`src/rtl/dmem_arbiter_pkg.sv`:
```
// Shared definitions for the data-memory arbiter.
//   - access size codes driven on *_size / mem_size
//   - FSM state encoding used by the top
//   - misalign(): decides whether a request is rejected without touching memory
package dmem_arbiter_pkg;

  localparam int unsigned DefaultAddrW = 10;

  localparam logic [1:0] SzB = 2'd0;
  localparam logic [1:0] SzH = 2'd1;
  localparam logic [1:0] SzW = 2'd2;

  typedef enum logic [1:0] {
    StIdle = 2'd0,
    StBusy = 2'd1,
    StResp = 2'd2
  } state_e;

  // Size code 3 is undefined and is rejected like any misaligned access.
  function automatic logic misalign(input logic [1:0] size, input logic [1:0] addr_lo);
    logic bad;
    case (size)
      SzB:     bad = 1'b0;
      SzH:     bad = addr_lo[0];
      SzW:     bad = (addr_lo != 2'b00);
      default: bad = 1'b1;
    endcase
    return bad;
  endfunction

endpackage

```
`src/rtl/dmem_arbiter_rr_arb2.sv`:
```
// Two-way round-robin picker.
//   clk2, rst : clock and asynchronous active-high reset
//   req[1:0]  : request vector (bit 0 = MA port, bit 1 = debug/loader port)
//   advance   : a grant is being issued this cycle; remember its owner
//   grant[1:0]: one-hot pick (combinational), all-zero when nobody requests
module dmem_arbiter_rr_arb2 (
  input  logic       clk2,
  input  logic       rst,
  input  logic [1:0] req,
  input  logic       advance,
  output logic [1:0] grant
);

  // Resets to 1 so that port 0 wins the first tie.
  logic last_owner_q;

  always_comb begin
    grant = 2'b00;
    case (req)
      2'b01:   grant = 2'b01;
      2'b10:   grant = 2'b10;
      2'b11:   grant = last_owner_q ? 2'b01 : 2'b10;
      default: grant = 2'b00;
    endcase
  end

  always_ff @(posedge clk2 or posedge rst) begin
    if (rst) begin
      last_owner_q <= 1'b1;
    end else if (advance) begin
      last_owner_q <= grant[1];
    end
  end

endmodule

```
`src/rtl/dmem_arbiter.sv`:
```
// Shares the single-port data memory between the MA stage (port 0) and the debug/loader
// port (port 1). One access at a time: IDLE (grant) -> BUSY (command held until mem_ready)
// -> RESP (one-cycle rvalid). Misaligned requests skip BUSY and complete with err=1.
//   clk2, rst            : clock, asynchronous active-high reset
//   mN_req/we/size/addr/wdata : request payload, held until mN_gnt
//   mN_gnt               : one-cycle accept pulse
//   mN_rvalid/rdata/err  : one-cycle completion, data/err zero outside rvalid
//   mem_*                : command to the memory, mem_ready completes it
//   ma_stall             : freezes the pipeline while the MA access is outstanding
module dmem_arbiter
  import dmem_arbiter_pkg::*;
#(
  parameter int unsigned AddrW = DefaultAddrW
) (
  input  logic             clk2,
  input  logic             rst,
  input  logic             m0_req,
  input  logic             m0_we,
  input  logic [1:0]       m0_size,
  input  logic [AddrW-1:0] m0_addr,
  input  logic [31:0]      m0_wdata,
  output logic             m0_gnt,
  output logic             m0_rvalid,
  output logic [31:0]      m0_rdata,
  output logic             m0_err,
  input  logic             m1_req,
  input  logic             m1_we,
  input  logic [1:0]       m1_size,
  input  logic [AddrW-1:0] m1_addr,
  input  logic [31:0]      m1_wdata,
  output logic             m1_gnt,
  output logic             m1_rvalid,
  output logic [31:0]      m1_rdata,
  output logic             m1_err,
  output logic             mem_en,
  output logic             mem_we,
  output logic [1:0]       mem_size,
  output logic [AddrW-1:0] mem_addr,
  output logic [31:0]      mem_wdata,
  input  logic [31:0]      mem_rdata,
  input  logic             mem_ready,
  output logic             ma_stall
);

  state_e           state_q;
  logic             owner_q;
  logic             cmd_we_q;
  logic [1:0]       cmd_size_q;
  logic [AddrW-1:0] cmd_addr_q;
  logic [31:0]      cmd_wdata_q;
  logic [31:0]      rdata_q;
  logic             err_q;

  logic [1:0]       grant;
  logic             advance;
  logic             sel_we;
  logic [1:0]       sel_size;
  logic [AddrW-1:0] sel_addr;
  logic [31:0]      sel_wdata;
  logic             resp;

  // Grants are decoded combinationally so gnt lands in the request cycle; gating with rst
  // keeps them low while reset is held even if a requester is still asserting req.
  assign advance = (state_q == StIdle) && !rst && (m0_req || m1_req);

  dmem_arbiter_rr_arb2 u_rr_arb2 (
    .clk2    (clk2),
    .rst     (rst),
    .req     ({m1_req, m0_req}),
    .advance (advance),
    .grant   (grant)
  );

  always_comb begin
    sel_we    = m0_we;
    sel_size  = m0_size;
    sel_addr  = m0_addr;
    sel_wdata = m0_wdata;
    if (grant[1]) begin
      sel_we    = m1_we;
      sel_size  = m1_size;
      sel_addr  = m1_addr;
      sel_wdata = m1_wdata;
    end
  end

  always_ff @(posedge clk2 or posedge rst) begin
    if (rst) begin
      state_q     <= StIdle;
      owner_q     <= 1'b0;
      cmd_we_q    <= 1'b0;
      cmd_size_q  <= 2'b00;
      cmd_addr_q  <= '0;
      cmd_wdata_q <= '0;
      rdata_q     <= '0;
      err_q       <= 1'b0;
    end else begin
      case (state_q)
        StIdle: begin
          if (advance) begin
            owner_q     <= grant[1];
            cmd_we_q    <= sel_we;
            cmd_size_q  <= sel_size;
            cmd_addr_q  <= sel_addr;
            cmd_wdata_q <= sel_wdata;
            if (misalign(sel_size, sel_addr[1:0])) begin
              err_q   <= 1'b1;
              state_q <= StResp;
            end else begin
              state_q <= StBusy;
            end
          end
        end
        StBusy: begin
          if (mem_ready) begin
            rdata_q <= cmd_we_q ? 32'd0 : mem_rdata;
            state_q <= StResp;
          end
        end
        StResp: begin
          rdata_q <= '0;
          err_q   <= 1'b0;
          state_q <= StIdle;
        end
        default: state_q <= StIdle;
      endcase
    end
  end

  assign m0_gnt    = advance && grant[0];
  assign m1_gnt    = advance && grant[1];

  assign resp      = (state_q == StResp);
  assign m0_rvalid = resp && !owner_q;
  assign m1_rvalid = resp && owner_q;
  assign m0_rdata  = m0_rvalid ? rdata_q : 32'd0;
  assign m1_rdata  = m1_rvalid ? rdata_q : 32'd0;
  assign m0_err    = m0_rvalid && err_q;
  assign m1_err    = m1_rvalid && err_q;

  assign mem_en    = (state_q == StBusy);
  assign mem_we    = mem_en && cmd_we_q;
  assign mem_size  = mem_en ? cmd_size_q : 2'b00;
  assign mem_addr  = mem_en ? cmd_addr_q : '0;
  assign mem_wdata = mem_en ? cmd_wdata_q : 32'd0;

  assign ma_stall  = m0_req && !m0_rvalid;

endmodule

```
`config.mk`:
```
export PLATFORM = ihp-sg13g2
export DESIGN_NAME = dmem_arbiter
export DESIGN_NICKNAME = d
export VERILOG_FILES = /design/src/rtl/dmem_arbiter_pkg.sv /design/src/rtl/dmem_arbiter_rr_arb2.sv /design/src/rtl/dmem_arbiter.sv
export SDC_FILE = /design/constraint.sdc
export NUM_CORES = 1
export LEC_CHECK = 0
export ABC_AREA = 1
export BUFFER_PORTS_ARGS = -buffer_cell sg13g2_buf_2
export CAP_MARGIN = 25
export CORE_MARGIN = 20
export CORE_UTILIZATION = 48
export CTS_CLUSTER_DIAMETER = 120
export DETAILED_ROUTE_END_ITERATION = 10
export PLACE_DENSITY = 0.9
export SLEW_MARGIN = 20
export SYNTH_ARGS = -nofsm -noshare
export SYNTH_HDL_FRONTEND = slang
export SYNTH_SLANG_ARGS = --single-unit
```
`constraint.sdc`:
```
create_clock -name clk2 -period 3.2 [get_ports clk2]
set_input_delay 0.32 -clock clk2 [delete_from_list [all_inputs] [get_ports clk2]]
set_output_delay 0.32 -clock clk2 [all_outputs]
set_load 0.01 [all_outputs]
```
==> summary.txt, run 1 <==
Place
  – Placed Cells: 880
  – Half-perimeter wire length after detailed placement: 18260 um
  – Count of port buffers added during placement: 243
  – Routability congestion estimate: 0.5898
  – Area post-placement: 10470 um^2

Floorplanning
  – Overall die width: 171.2 um
  – Number of cell rows: 34
  – Starting density of the core: 0.4908
  – Tap cell instance count: 0
  – Die extent in y: 171.2 um
  – DIE AREA: 29320 um^2
  – Top Ports: 244
  – Core Region: 16840 um^2

STA
  – Fmax: 0.4990 GHz
  – Unrepaired setup endpoints after global routing: false
  – Final hold violation count: 0
  – Worst Tran Pin Value: 0.2575 ns
  – Final max-slew violation count: 0
  – Setup TNS: 0 ns
  – Final setup violating endpoints: 0
  – Crit share post-route: 0.6262
  – Min Clock Period, post-route: 2.004 ns
  – Number of max-fanout violations in the final report: 1
  – Final clock skew: 0.003048 ns
  – Max_slew headroom: 0.8973

Clock network
  – TritonCTS clock tree: built
  – Number of buffers created by CTS: 17
  – Number of cells upsized or downsized after cts: 0
  – Count of hold-fix buffers inserted at cts: 0
  – Clock transition at the registers of the reported paths: 0.04 ns
  – Root buffer cell: buf_4
  – H-tree depth: 4
  – Clock tree sinks: 82
  – Post-CTS setup buffer count: 0
  – Buffer levels on the longest clock path: 2
  – Clock network latency to the later pin of the worst-skew pair: 0.33 ns

Routing
  – Number of vias per cell: 5.179
  – TritonRoute pass-1 iters: 4
  – Detailed-route wire length per cell: 23.64 um
  – Number of design-rule violations left by the first detailed-router iteration: 218
  – Total detailed-routing wirelength: 21540 um
  – Routed vias: 4718
  – Post-DRT Antenna Nets: 0
  – DRC: 0

Global routing
  – Remaining global-route overflow: 0
  – Largest net degree at the start of global routing: 17
  – GR Util All Layers: 0.09816
  – Number of global-route vias before repair: 4719
  – Wire length of the first global-routing pass: 32320 um
  – Antenna violations before repair: 0

Synthesis
  – Synthesis-stage register bit count: 82
  – Syn_area_per_cell: 13.53 um^2
  – Yosys warns: 1
  – Biggest area consumer among synthesized cells: dfrbpq_1
  – Sequential area share after synthesis: 0.4860
  – Synthesized instance count: 611
  – Distinct cell type count after synthesis: 18
  – Ranking of synthesized cells by area: dfrbpq_1 49%, o21ai_1 13%, nor2_1 9.7%
  – Post-Syn Area: 8266 um^2
  – Most common library cells after synthesis: 128 x inv_1, 118 x o21ai_1, 110 x nor2_1
  – Library cell with the highest instance count after synthesis: inv_1
  – Number of nets in the synthesized netlist: 738
  – Post-synth top flop: dfrbpq_1
  – Share of Yosys cell area claimed by the top area cell type: 0.4860

Run status
  – Violated checks: max-fanout violations
  – Outcome: complete, but fails checks

Cells and area
  – Final antenna diode count: 0
  – Number of cells in the finished layout apart from fillers: 911
  – Footprint of the multi-input gates: 3057 um^2
  – Flip-flop and latch area: 4017 um^2
  – Fill count: 905
  – Final net count: 1026
  – Ratio of cells with drive above 1 in the final layout: 0.3030
  – Syn-to-layout area delta: 32.31%
  – Finished Cell Area: 10940 um^2

Worst hold path
  – Type of the worst min-delay path: primary input to flop

Worst setup path
  – Critical Path Max Stage Delay: 0.22 ns
  – Critical path peak fanout: 8
  – Worst setup EP type: output pin
  – Kind of start point of the critical path: flop
  – Max stage delay cell, worst path: dfrbpq_1
  – Arrival time of the worst setup path: 1.68 ns
  – Most Frequent Cell on Critical Path: buf_1
  – Ordered cell list for the critical path: inv_2 > nor2_2 > inv_1 > nor2_1 > inv_1 > buf_1 > buf_1 > buf_1 > buf_1 > nor2_1 > buf_2
  – Required time worst endpoint: 2.88 ns
  – Crit Path Class: flop to output pin

Power and ir drop
  – Leak Pwr: 0.4323 uW
  – Post-route total power: 3926 uW
  – Peak ir drop on the vdd network: 5.130 mV
  – Power per cell area: 359.0 nW/um^2

Flow run
  – MaxCap Viol Count: 0
-- where the power goes --
part           internal [uW]  switching, uW
clock                    390            280
sequential              2000           81.6
combinational            419            757
total                   2810           1120
-- logic make-up (layout without fill, tap and decap cells) --
kind of cell	after synthesis	after routing	synth area share
AND/OR/NAND/NOR	196	196	0.1896
buffers and inverters	170	470	0.1442
AO/OA/AOI/OAI	163	163	0.1802
flip-flops	82	82	0.4860
-- area by class of cell --
type                       instances  area share
inverter                         129     0.06437
sequential                        82      0.3673
multi-input combinational        359      0.2795
clock buffer                      17     0.03583
clock inverter                    14    0.006967
timing repair buffer             310      0.2460
-- registers in the layout, summed over array words and instances (netlist names) --
signal,cells
cmd_wdata_q,32
rdata_q,32
cmd_addr_q,10
cmd_size_q,2
state_q,2
cmd_we_q,1
err_q,1
owner_q,1
u_rr_arb2.last_owner_q,1
-- worst max-delay path, delay by kind of cell (launching register included) --
kind,cells,cell delay [ns]
DFF,1,0.22
buffers and inverters,8,0.90
and+or+nand+nor,3,0.24
-- path summary, 6_finish.rpt --
kind / from / end / slack (ns) / cells past startpoint
max in group asynchronous: rst / cmd_wdata_q[16] / 2.07 / 5
hold reg to reg: cmd_size_q[0] / cmd_size_q[0] / 0.29 / 2
hold / removal: mem_rdata[26] / rdata_q[26] / 0.16 / 3
setup reg to reg: state_q[0] / rdata_q[17] / 1.58 / 10
setup / recovery: state_q[1] / m1_rdata[9] / 1.20 / 11
min in group asynchronous: rst / cmd_addr_q[0] / 0.38 / 2
-- stage by stage --
| step | setup WS (ns) | hold slack (ns) | util |
|---|---|---|---|
| finish | 1.196 | 0.1582 | 0.6494 |
| global route | 1.009 | 0.1206 | 0.6494 |
| CTS | 1.219 | 0.1468 | 0.6494 |
| detailed placement | 1.527 | 0.2840 | 0.6216 |
| global placement | 1.601 | 0.2754 | 0.6216 |
| floorplan | 0.7859 | 0.2644 | - |
-- layout by cell type, fill, tap and decap left out, types with 3 or more instances in the layout --
cell type / synthesis / layout
nand2_1: 23 / 23
nor2_2: 5 / 5
inv_1: 128 / 142
buf_1: 10 / 67
o21ai_1: 118 / 118
nand2b_1: 3 / 3
nand3_1: 40 / 40
a21oi_1: 42 / 42
nor2_1: 110 / 110
nand2_2: 9 / 9
buf_2: 18 / 243
nor2b_1: 5 / 5
a21o_1: 3 / 3
dfrbpq_1: 82 / 82
buf_8: 7 / 16
-- routing by layer --
layer	global-route usage	up-vias	wire [um]
Metal1	-	2552	-
Metal2	0.2683	2077	12260
Metal3	0.1398	89	8852
Metal4	0	0	425
Metal5	0	-	0
(Power assumes the default switching activity.)
==> run 2: changes to the inputs <==
--- a/config.mk
+++ b/config.mk
@@ -5,14 +5,14 @@
 export SDC_FILE = /design/constraint.sdc
 export NUM_CORES = 1
 export LEC_CHECK = 0
-export ABC_AREA = 1
+export ABC_AREA = 0
 export BUFFER_PORTS_ARGS = -buffer_cell sg13g2_buf_2
 export CAP_MARGIN = 25
 export CORE_MARGIN = 20
-export CORE_UTILIZATION = 48
+export CORE_UTILIZATION = 49
 export CTS_CLUSTER_DIAMETER = 120
 export DETAILED_ROUTE_END_ITERATION = 10
-export PLACE_DENSITY = 0.9
+export PLACE_DENSITY = 0.91
 export SLEW_MARGIN = 20
 export SYNTH_ARGS = -nofsm -noshare
 export SYNTH_HDL_FRONTEND = slang
==> constraint.sdc (replaced) <==
create_clock -name clk2 -period 1.9 [get_ports clk2]
set_input_delay 0.19 -clock clk2 [delete_from_list [all_inputs] [get_ports clk2]]
set_output_delay 0.19 -clock clk2 [all_outputs]
set_load 0.01 [all_outputs]
==> run 2 against run 1 <==
Net effect:
- the flow still finishes with violations (max-fanout violations)
- via count decreased by 15%
- first-iteration DRC count decreased by 17%
- setup slack got worse by 1.0 ns
- routed wire length decreased by 2.1%
- total power increased by 71%
- die area about the same
- sequential power increased by 84%
- clock skew about the same
- critical endpoint is now m0_rdata[7]
==> summary.txt, run 2 <==
Clock network
  – Post-CTS setup buffer count: 0 (unchanged)
  – Clock tree sinks: 82 (unchanged)
  – TritonCTS clock tree: built (unchanged)
  – Clock network latency to the later pin of the worst-skew pair: 0.33 ns (about the same)
  – H-tree depth: 4 (unchanged)
  – Root buffer cell: buf_4 (unchanged)
  – Number of cells upsized or downsized after cts: 0 (unchanged)
  – Clock transition at the registers of the reported paths: 0.03 ns (was 0.04 ns)
  – Buffer levels on the longest clock path: 2 (unchanged)
  – Number of buffers created by CTS: 17 (unchanged)
  – Count of hold-fix buffers inserted at cts: 0 (unchanged)

Synthesis
  – Biggest area consumer among synthesized cells: dfrbpq_1 (unchanged)
  – Distinct cell type count after synthesis: 29 (was 18)
  – Post-synth top flop: dfrbpq_1 (unchanged)
  – Synthesis-stage register bit count: 82 (unchanged)
  – Syn_area_per_cell: 18.69 um^2 (was 13.53 um^2)
  – Post-Syn Area: 8430 um^2 (was 8266 um^2)
  – Synthesized instance count: 451 (was 611)
  – Yosys warns: 1 (unchanged)
  – Number of nets in the synthesized netlist: 578 (was 738)
  – Most common library cells after synthesis: 112 x and2_1, 83 x mux2_1, 82 x dfrbpq_1 (was 128 x inv_1, 118 x o21ai_1, 110 x nor2_1)
  – Sequential area share after synthesis: 0.4765 (was 0.4860)
  – Ranking of synthesized cells by area: dfrbpq_1 48%, mux2_1 18%, and2_1 12% (was dfrbpq_1 49%, o21ai_1 13%, nor2_1 9.7%)
  – Share of Yosys cell area claimed by the top area cell type: 0.4765 (was 0.4860)
  – Library cell with the highest instance count after synthesis: and2_1 (was inv_1)

Global routing
  – Remaining global-route overflow: 0 (unchanged)
  – Antenna violations before repair: 0 (unchanged)
  – Largest net degree at the start of global routing: 17 (unchanged)
  – GR Util All Layers: 0.09569 (was 0.09816)
  – Number of global-route vias before repair: 4326 (was 4719)
  – Wire length of the first global-routing pass: 30960 um (was 32320 um)

STA
  – Crit share post-route: 0.8995
  – Final clock skew: 0.003243 ns (was 0.003048 ns)
  – Final Hold Slack: 0.02638 ns (was 0.1582 ns)
  – Number of max-fanout violations in the final report: 1 (unchanged)
  – Final setup violating endpoints: 0 (unchanged)
  – Worst Tran Pin Value: 0.5314 ns (was 0.2575 ns)
  – Unrepaired setup endpoints after global routing: false (unchanged)
  – Min Clock Period, post-route: 1.709 ns
  – Fmax: 0.5851 GHz
  – Final hold violation count: 0 (unchanged)
  – Setup TNS: 0 ns (unchanged)
  – Final max-slew violation count: 0 (unchanged)
  – Max_slew headroom: 0.7881 (was 0.8973)

Cells and area
  – Final antenna diode count: 0 (unchanged)
  – Fill count: 786 (was 905)
  – Ratio of cells with drive above 1 in the final layout: 0.3675 (was 0.3030)
  – Leading cell type in the layout, fill and taps excluded: buf_2 (unchanged)
  – Syn-to-layout area delta: 29.57% (was 32.31%)
  – Top Registers: cmd_wdata_q (32), rdata_q (32), cmd_addr_q (10) (unchanged)
  – Core Util, Final: 0.6707 (was 0.6494)
  – Footprint of the multi-input gates: 3750 um^2 (was 3057 um^2)
  – Top library cells by usage in the layout, fill and taps aside: 247 x buf_2, 112 x and2_1, 83 x mux2_1, 82 x dfrbpq_1, 69 x nand2_1 (was 243 x buf_2, 142 x inv_1, 118 x o21ai_1, 110 x nor2_1, 82 x dfrbpq_1)
  – Final net count: 866 (was 1026)
  – Flip-flop and latch area: 4017 um^2 (unchanged)

Worst setup path
  – Worst setup EP type: output pin (unchanged)
  – Kind of start point of the critical path: flop (unchanged)
  – Critical path peak fanout: 8 (unchanged)
  – Arrival time of the worst setup path: 1.52 ns (was 1.68 ns)
  – Required time worst endpoint: 1.71 ns (was 2.88 ns)
  – Crit Path Class: flop to output pin (unchanged)

Flow run
  – MaxCap Viol Count: 0 (unchanged)

Routing
  – Detailed-routed wire length on Metal3: 10280 um (was 8852 um)
  – WL Metal2: 10570 um (was 12260 um)
  – Post-DRT Antenna Nets: 0 (unchanged)
  – Total detailed-routing wirelength: 21080 um (was 21540 um)
  – Total length of routed Metal4 wires: 223 um (was 425 um)
  – TritonRoute pass-1 iters: 4 (unchanged)
  – Routed vias: 4027 (was 4718)
  – Number of design-rule violations left by the first detailed-router iteration: 182 (was 218)
  – Detailed-route wire length per cell: 28.07 um (was 23.64 um)
  – DRC: 0 (unchanged)
  – Number of vias per cell: 5.362 (was 5.179)

Worst hold path
  – Type of the worst min-delay path: primary input to flop (unchanged)

Floorplanning
  – Number of cell rows: 33 (was 34)
  – Tap cell instance count: 0 (unchanged)
  – Top Ports: 244 (unchanged)
  – Overall die width: 171.2 um (about the same)
  – DIE AREA: 29300 um^2 (was 29320 um^2)
  – Die extent in y: 171.2 um (about the same)
  – Starting density of the core: 0.5176 (was 0.4908)
  – Core Region: 16290 um^2 (was 16840 um^2)

Power and ir drop
  – Peak ir drop on the vdd network: 16.83 mV (was 5.130 mV)
  – Leak Pwr: 0.4212 uW (was 0.4323 uW)
  – Power per cell area: 615.5 nW/um^2 (was 359.0 nW/um^2)

Run status
  – Violated checks: max-fanout violations (unchanged)
  – Outcome: complete, but fails checks (unchanged)

Place
  – Routability congestion estimate: 0.6337 (was 0.5898)
  – Half-perimeter wire length after detailed placement: 18010 um (was 18260 um)
  – Count of port buffers added during placement: 243 (unchanged)
run 2: changes by cell type after synthesis, sizes merged, moves of 38 or more:
cell   change
a21oi     -39
and2     +112
o21ai     -81
inv      -127
nand2     +38
nand3     -38
mux2      +88
nor2     -112
run 2: cells by family (layout without fill, tap and decap cells):
family                 after synthesis  count (layout)  synth area share
buffers and inverters               36             336           0.07856
AO/OA/AOI/OAI                       43              43           0.04735
flip-flops                          82              82            0.4765
multiplexers                        88              88            0.1905
AND/OR/NAND/NOR                    202             202            0.2071
run 2: stage by stage:
stage	cell area [um^2]	total power, uW	setup slack (ns)	std cells
finish	10920	6723	0.1909	751
global route	10920	7058	0.03840	751
CTS	10920	6752	0.1771	751
detailed placement	10450	5637	0.4120	720
global placement	10450	5525	0.4558	720
floorplan	8430	5084	0.08083	451
run 2: area by class of cell:
type | count | share of cell area
sequential | 82 | 0.3678
multi-input combinational | 333 | 0.3434
timing repair buffer | 303 | 0.2424
clock buffer | 17 | 0.03588
clock inverter | 14 | 0.006977
inverter | 2 | 0.003654
run 2: final timing paths:
check	slack [ns]	startpoint	depth (start not counted)	end
min in group asynchronous	0.22	rst	2	err_q
max in group asynchronous	1.08	rst	5	cmd_wdata_q[11]
min	0.03	mem_rdata[4]	3	rdata_q[4]
max reg2reg	0.42	state_q[1]	6	cmd_wdata_q[3]
max	0.19	state_q[1]	6	m0_rdata[7]
min reg2reg	0.29	rdata_q[29]	2	rdata_q[29]
run 2: power by group:
part,internal [uW],total [uW],switching [uW]
Combinational,940,1790,853
Sequential,3480,3820,339
Clock,656,1110,451
run 2: per-layer routing:
layer   GRT usage  part of all wire  vias up
Metal1          -                 -     2145
Metal2     0.2259              0.50     1844
Metal3     0.1619              0.49       38
Metal4   0.002041             0.011        0
Metal5          0                 0        -
run 2: critical path: stages, from the launching register on:
cell and delay [ns]:
dfrbpq_1 0.24, nand2b_1 0.10, nor2_1 0.23, buf_1 0.22
buf_1 0.19, and2_1 0.12, buf_2 0.09
==> run 3: changes to the inputs <==
--- a/config.mk
+++ b/config.mk
@@ -9,10 +9,10 @@
 export BUFFER_PORTS_ARGS = -buffer_cell sg13g2_buf_2
 export CAP_MARGIN = 25
 export CORE_MARGIN = 20
-export CORE_UTILIZATION = 49
+export CORE_UTILIZATION = 52
 export CTS_CLUSTER_DIAMETER = 120
 export DETAILED_ROUTE_END_ITERATION = 10
-export PLACE_DENSITY = 0.91
+export PLACE_DENSITY = 0.95
 export SLEW_MARGIN = 20
 export SYNTH_ARGS = -nofsm -noshare
 export SYNTH_HDL_FRONTEND = slang
==> constraint.sdc (replaced) <==
create_clock -name clk2 -period 2 [get_ports clk2]
set_input_delay 0.2 -clock clk2 [delete_from_list [all_inputs] [get_ports clk2]]
set_output_delay 0.2 -clock clk2 [all_outputs]
set_load 0.01 [all_outputs]
==> run 3 against run 2 <==
Net effect:
- the flow still finishes with violations (max-fanout violations)
- clock skew rose by 0.0012 ns
- core utilization increased by 3.8 points
- flip-flop and latch count unchanged
- cell count is 1.1% lower
- non-clock buffer count down 8
- setup slack gained 0.056 ns
- first-iteration DRC count grew 22%
- global-route usage increased by 0.28 points
- via count is 1.1% lower
- clock power decreased by 5%
==> summary.txt, run 3 (synthesized netlist as in run 2, its figures left out) <==
Clock network
  – Clock tree sinks: 82 (unchanged)
  – Post-CTS setup buffer count: 0 (unchanged)
  – H-tree depth: 4 (unchanged)
  – Clock network latency to the later pin of the worst-skew pair: 0.33 ns (about the same)
  – Number of buffers created by CTS: 17 (unchanged)
  – Number of cells upsized or downsized after cts: 0 (unchanged)
  – TritonCTS clock tree: built (unchanged)
  – Clock transition at the registers of the reported paths: 0.04 ns (was 0.03 ns)
  – Root buffer cell: buf_4 (unchanged)
  – Buffer levels on the longest clock path: 2 (unchanged)
  – Count of hold-fix buffers inserted at cts: 0 (unchanged)

Worst setup path
  – Critical path peak fanout: 8 (unchanged)
  – Category of cells accounting for the largest share of critical-path delay: simple AND/OR/NAND/NOR gates (was buffers and inverters)
  – Origin of the worst setup path: state_q[1] (unchanged)
  – R2r worst-path depth: 6 (unchanged)
  – Buffers & Inverters on Critical Path: 3 (unchanged)
  – Arrival time of the worst setup path: 1.55 ns (was 1.52 ns)
  – Max stage delay cell, worst path: dfrbpq_1 (unchanged)
  – Internal reg-to-reg setup slack: 0.46 ns (was 0.42 ns)
  – Worst R2R Start: state_q[1] (unchanged)
  – Required time worst endpoint: 1.80 ns (was 1.71 ns)
  – Worst setup EP type: output pin (unchanged)
  – Crit Path Class: flop to output pin (unchanged)
  – Ordered cell list for the critical path: nor2b_1 > and2_1 > buf_1 > buf_1 > and2_1 > buf_2 (was nand2b_1 > nor2_1 > buf_1 > buf_1 > and2_1 > buf_2)
  – Kind of start point of the critical path: flop (unchanged)
  – Critical Path Max Stage Delay: 0.24 ns (about the same)
  – Endpoint of the worst-slack reg-to-reg timing path: cmd_wdata_q[6] (was cmd_wdata_q[3])

Floorplanning
  – Core Region: 15330 um^2 (was 16290 um^2)
  – Number of cell rows: 32 (was 33)
  – Tap cell instance count: 0 (unchanged)
  – Overall die width: 167.3 um (was 171.2 um)
  – Die extent in y: 167.3 um (was 171.2 um)
  – Top Ports: 244 (unchanged)
  – Starting density of the core: 0.5500 (was 0.5176)
  – DIE AREA: 28000 um^2 (was 29300 um^2)

Global routing
  – Wire length of the first global-routing pass: 31230 um (was 30960 um)
  – GR Util All Layers: 0.09851 (was 0.09569)
  – Number of global-route vias before repair: 4248 (was 4326)
  – Antenna violations before repair: 0 (unchanged)
  – Remaining global-route overflow: 0 (unchanged)
  – Largest net degree at the start of global routing: 17 (unchanged)

Worst hold path
  – Type of the worst min-delay path: primary input to flop (unchanged)
  – Number of instances on the worst hold path: 3 (unchanged)
  – Hold endpoint: rdata_q[25] (was rdata_q[4])
  – Launch point of the worst hold path: mem_rdata[25] (was mem_rdata[4])

STA
  – Crit share post-route: 0.8763
  – Setup TNS: 0 ns (unchanged)
  – Final setup violating endpoints: 0 (unchanged)
  – Final Hold Slack: 0.03750 ns (was 0.02638 ns)
  – Final max-slew violation count: 0 (unchanged)
  – Unrepaired setup endpoints after global routing: false (unchanged)
  – Final clock skew: 0.004472 ns (was 0.003243 ns)
  – Min Clock Period, post-route: 1.753 ns
  – Final hold violation count: 0 (unchanged)
  – Worst Tran Pin Value: 0.6341 ns (was 0.5314 ns)
  – Number of max-fanout violations in the final report: 1 (unchanged)
  – Max_slew headroom: 0.7471 (was 0.7881)
  – Worst Slack Setup Final: 0.2474 ns (was 0.1909 ns)
  – Fmax: 0.5706 GHz

Cells and area
  – Top Registers: cmd_wdata_q (32), rdata_q (32), cmd_addr_q (10) (unchanged)
  – Core Util, Final: 0.7088 (was 0.6707)
  – Ratio of cells with drive above 1 in the final layout: 0.3715 (was 0.3675)
  – Top library cells by usage in the layout, fill and taps aside: 247 x buf_2, 112 x and2_1, 83 x mux2_1, 82 x dfrbpq_1, 69 x nand2_1 (unchanged)
  – Final antenna diode count: 0 (unchanged)
  – Final net count: 858 (was 866)
  – Fill count: 682 (was 786)
  – Syn-to-layout area delta: 28.88% (was 29.57%)
  – Leading cell type in the layout, fill and taps excluded: buf_2 (unchanged)

Routing
  – Total length of routed Metal4 wires: 331 um (was 223 um)
  – Number of design-rule violations left by the first detailed-router iteration: 222 (was 182)
  – Detailed-route wire length per cell: 28.06 um (was 28.07 um)
  – Number of vias per cell: 5.361 (was 5.362)
  – Post-DRT Antenna Nets: 0 (unchanged)
  – TritonRoute pass-1 iters: 4 (unchanged)
  – WL Metal2: 10590 um (was 10570 um)
  – Total detailed-routing wirelength: 20850 um (was 21080 um)
  – DRC: 0 (unchanged)
  – Routed vias: 3983 (was 4027)
  – Detailed-routed wire length on Metal3: 9928 um (was 10280 um)

Power and ir drop
  – Post-route total power: 6366 uW (was 6723 uW)
  – Sw Share: 0.2434 (was 0.2444)
  – Internal Pwr Total: 4816 uW (was 5080 uW)
  – Comb pwr share: 0.265 (was 0.267)
  – Power per cell area: 585.9 nW/um^2 (was 615.5 nW/um^2)
  – Leak Pwr: 0.3713 uW (was 0.4212 uW)
  – Clk network pwr share: 0.165 (about the same)
  – Peak ir drop on the vdd network: 11.81 mV (was 16.83 mV)
  – Switch Pwr: 1550 uW (was 1643 uW)
  – Sequential Power Share: 0.570 (was 0.569)

Place
  – Routability congestion estimate: 0.6266 (was 0.6337)
  – Dpl ws: 0.4391 ns (was 0.4120 ns)
  – Half-perimeter wire length after detailed placement: 17890 um (was 18010 um)
  – Count of port buffers added during placement: 243 (unchanged)

Run status
  – Outcome: complete, but fails checks (unchanged)
  – Violated checks: max-fanout violations (unchanged)

Flow run
  – MaxCap Viol Count: 0 (unchanged)
-- run 3: cell types whose count changed in the layout (fill, tap and decap cells not counted), sizes merged --
cell | before | now
buf | 320 | 312
-- run 3: metrics by stage --
stage,instance area (um^2),std cells
2_1_floorplan,8430,451
3_3_place_gp,10400,712
3_5_place_dp,10400,712
4_1_cts,10860,743
5_1_grt,10860,743
6_report,10860,743
-- run 3: area by class of cell --
| class | count | area (um^2) | area share |
|---|---|---|---|
| clock buffers | 17 | 391.9 | 0.03607 |
| flip-flops and latches | 82 | 4017 | 0.3697 |
| repair buffers | 295 | 2589 | 0.2383 |
| inverters | 2 | 39.92 | 0.003674 |
| clock inverters | 14 | 76.20 | 0.007014 |
| multi-input cells | 333 | 3750 | 0.3452 |
-- run 3: worst max-delay path by stage --
| stage | endpoint | slack (ns) | cells past startpoint |
|---|---|---|---|
| finish | m1_rdata[2] | 0.25 | 6 |
| global route | m1_rdata[5] | 0.12 | 6 |
| CTS | m1_rdata[5] | 0.24 | 6 |
| detailed placement | cmd_wdata_q[6] | 0.44 | 7 |
| global placement | cmd_wdata_q[6] | 0.50 | 7 |
| floorplan | cmd_addr_q[0] | 0.17 | 1 |
-- run 3: per-layer routing --
layer / global-route usage / share of wire / vias up
Metal1: - / - / 2128
Metal2: 0.2351 / 0.51 / 1791
Metal3: 0.1661 / 0.48 / 64
Metal4: 0.0004795 / 0.016 / 0
Metal5: 0 / 0 / -
-- run 3: worst register-to-register path, delay by kind of cell, from the launching register on --
kind / cells / stage delay (ns)
buf+inv: 3 / 0.44
compound gates: 1 / 0.36
flops: 1 / 0.23
mux: 1 / 0.21
simple gates: 1 / 0.19
-- run 3: power groups by stage --
stage	registers [uW]	logic [uW]	clock network [uW]
after global routing	3690	1850	1140
after CTS	3640	1690	1080
after global placement	3620	1610	0
final	3630	1690	1050
after detailed placement	3650	1690	0
after floorplan	3530	1300	0
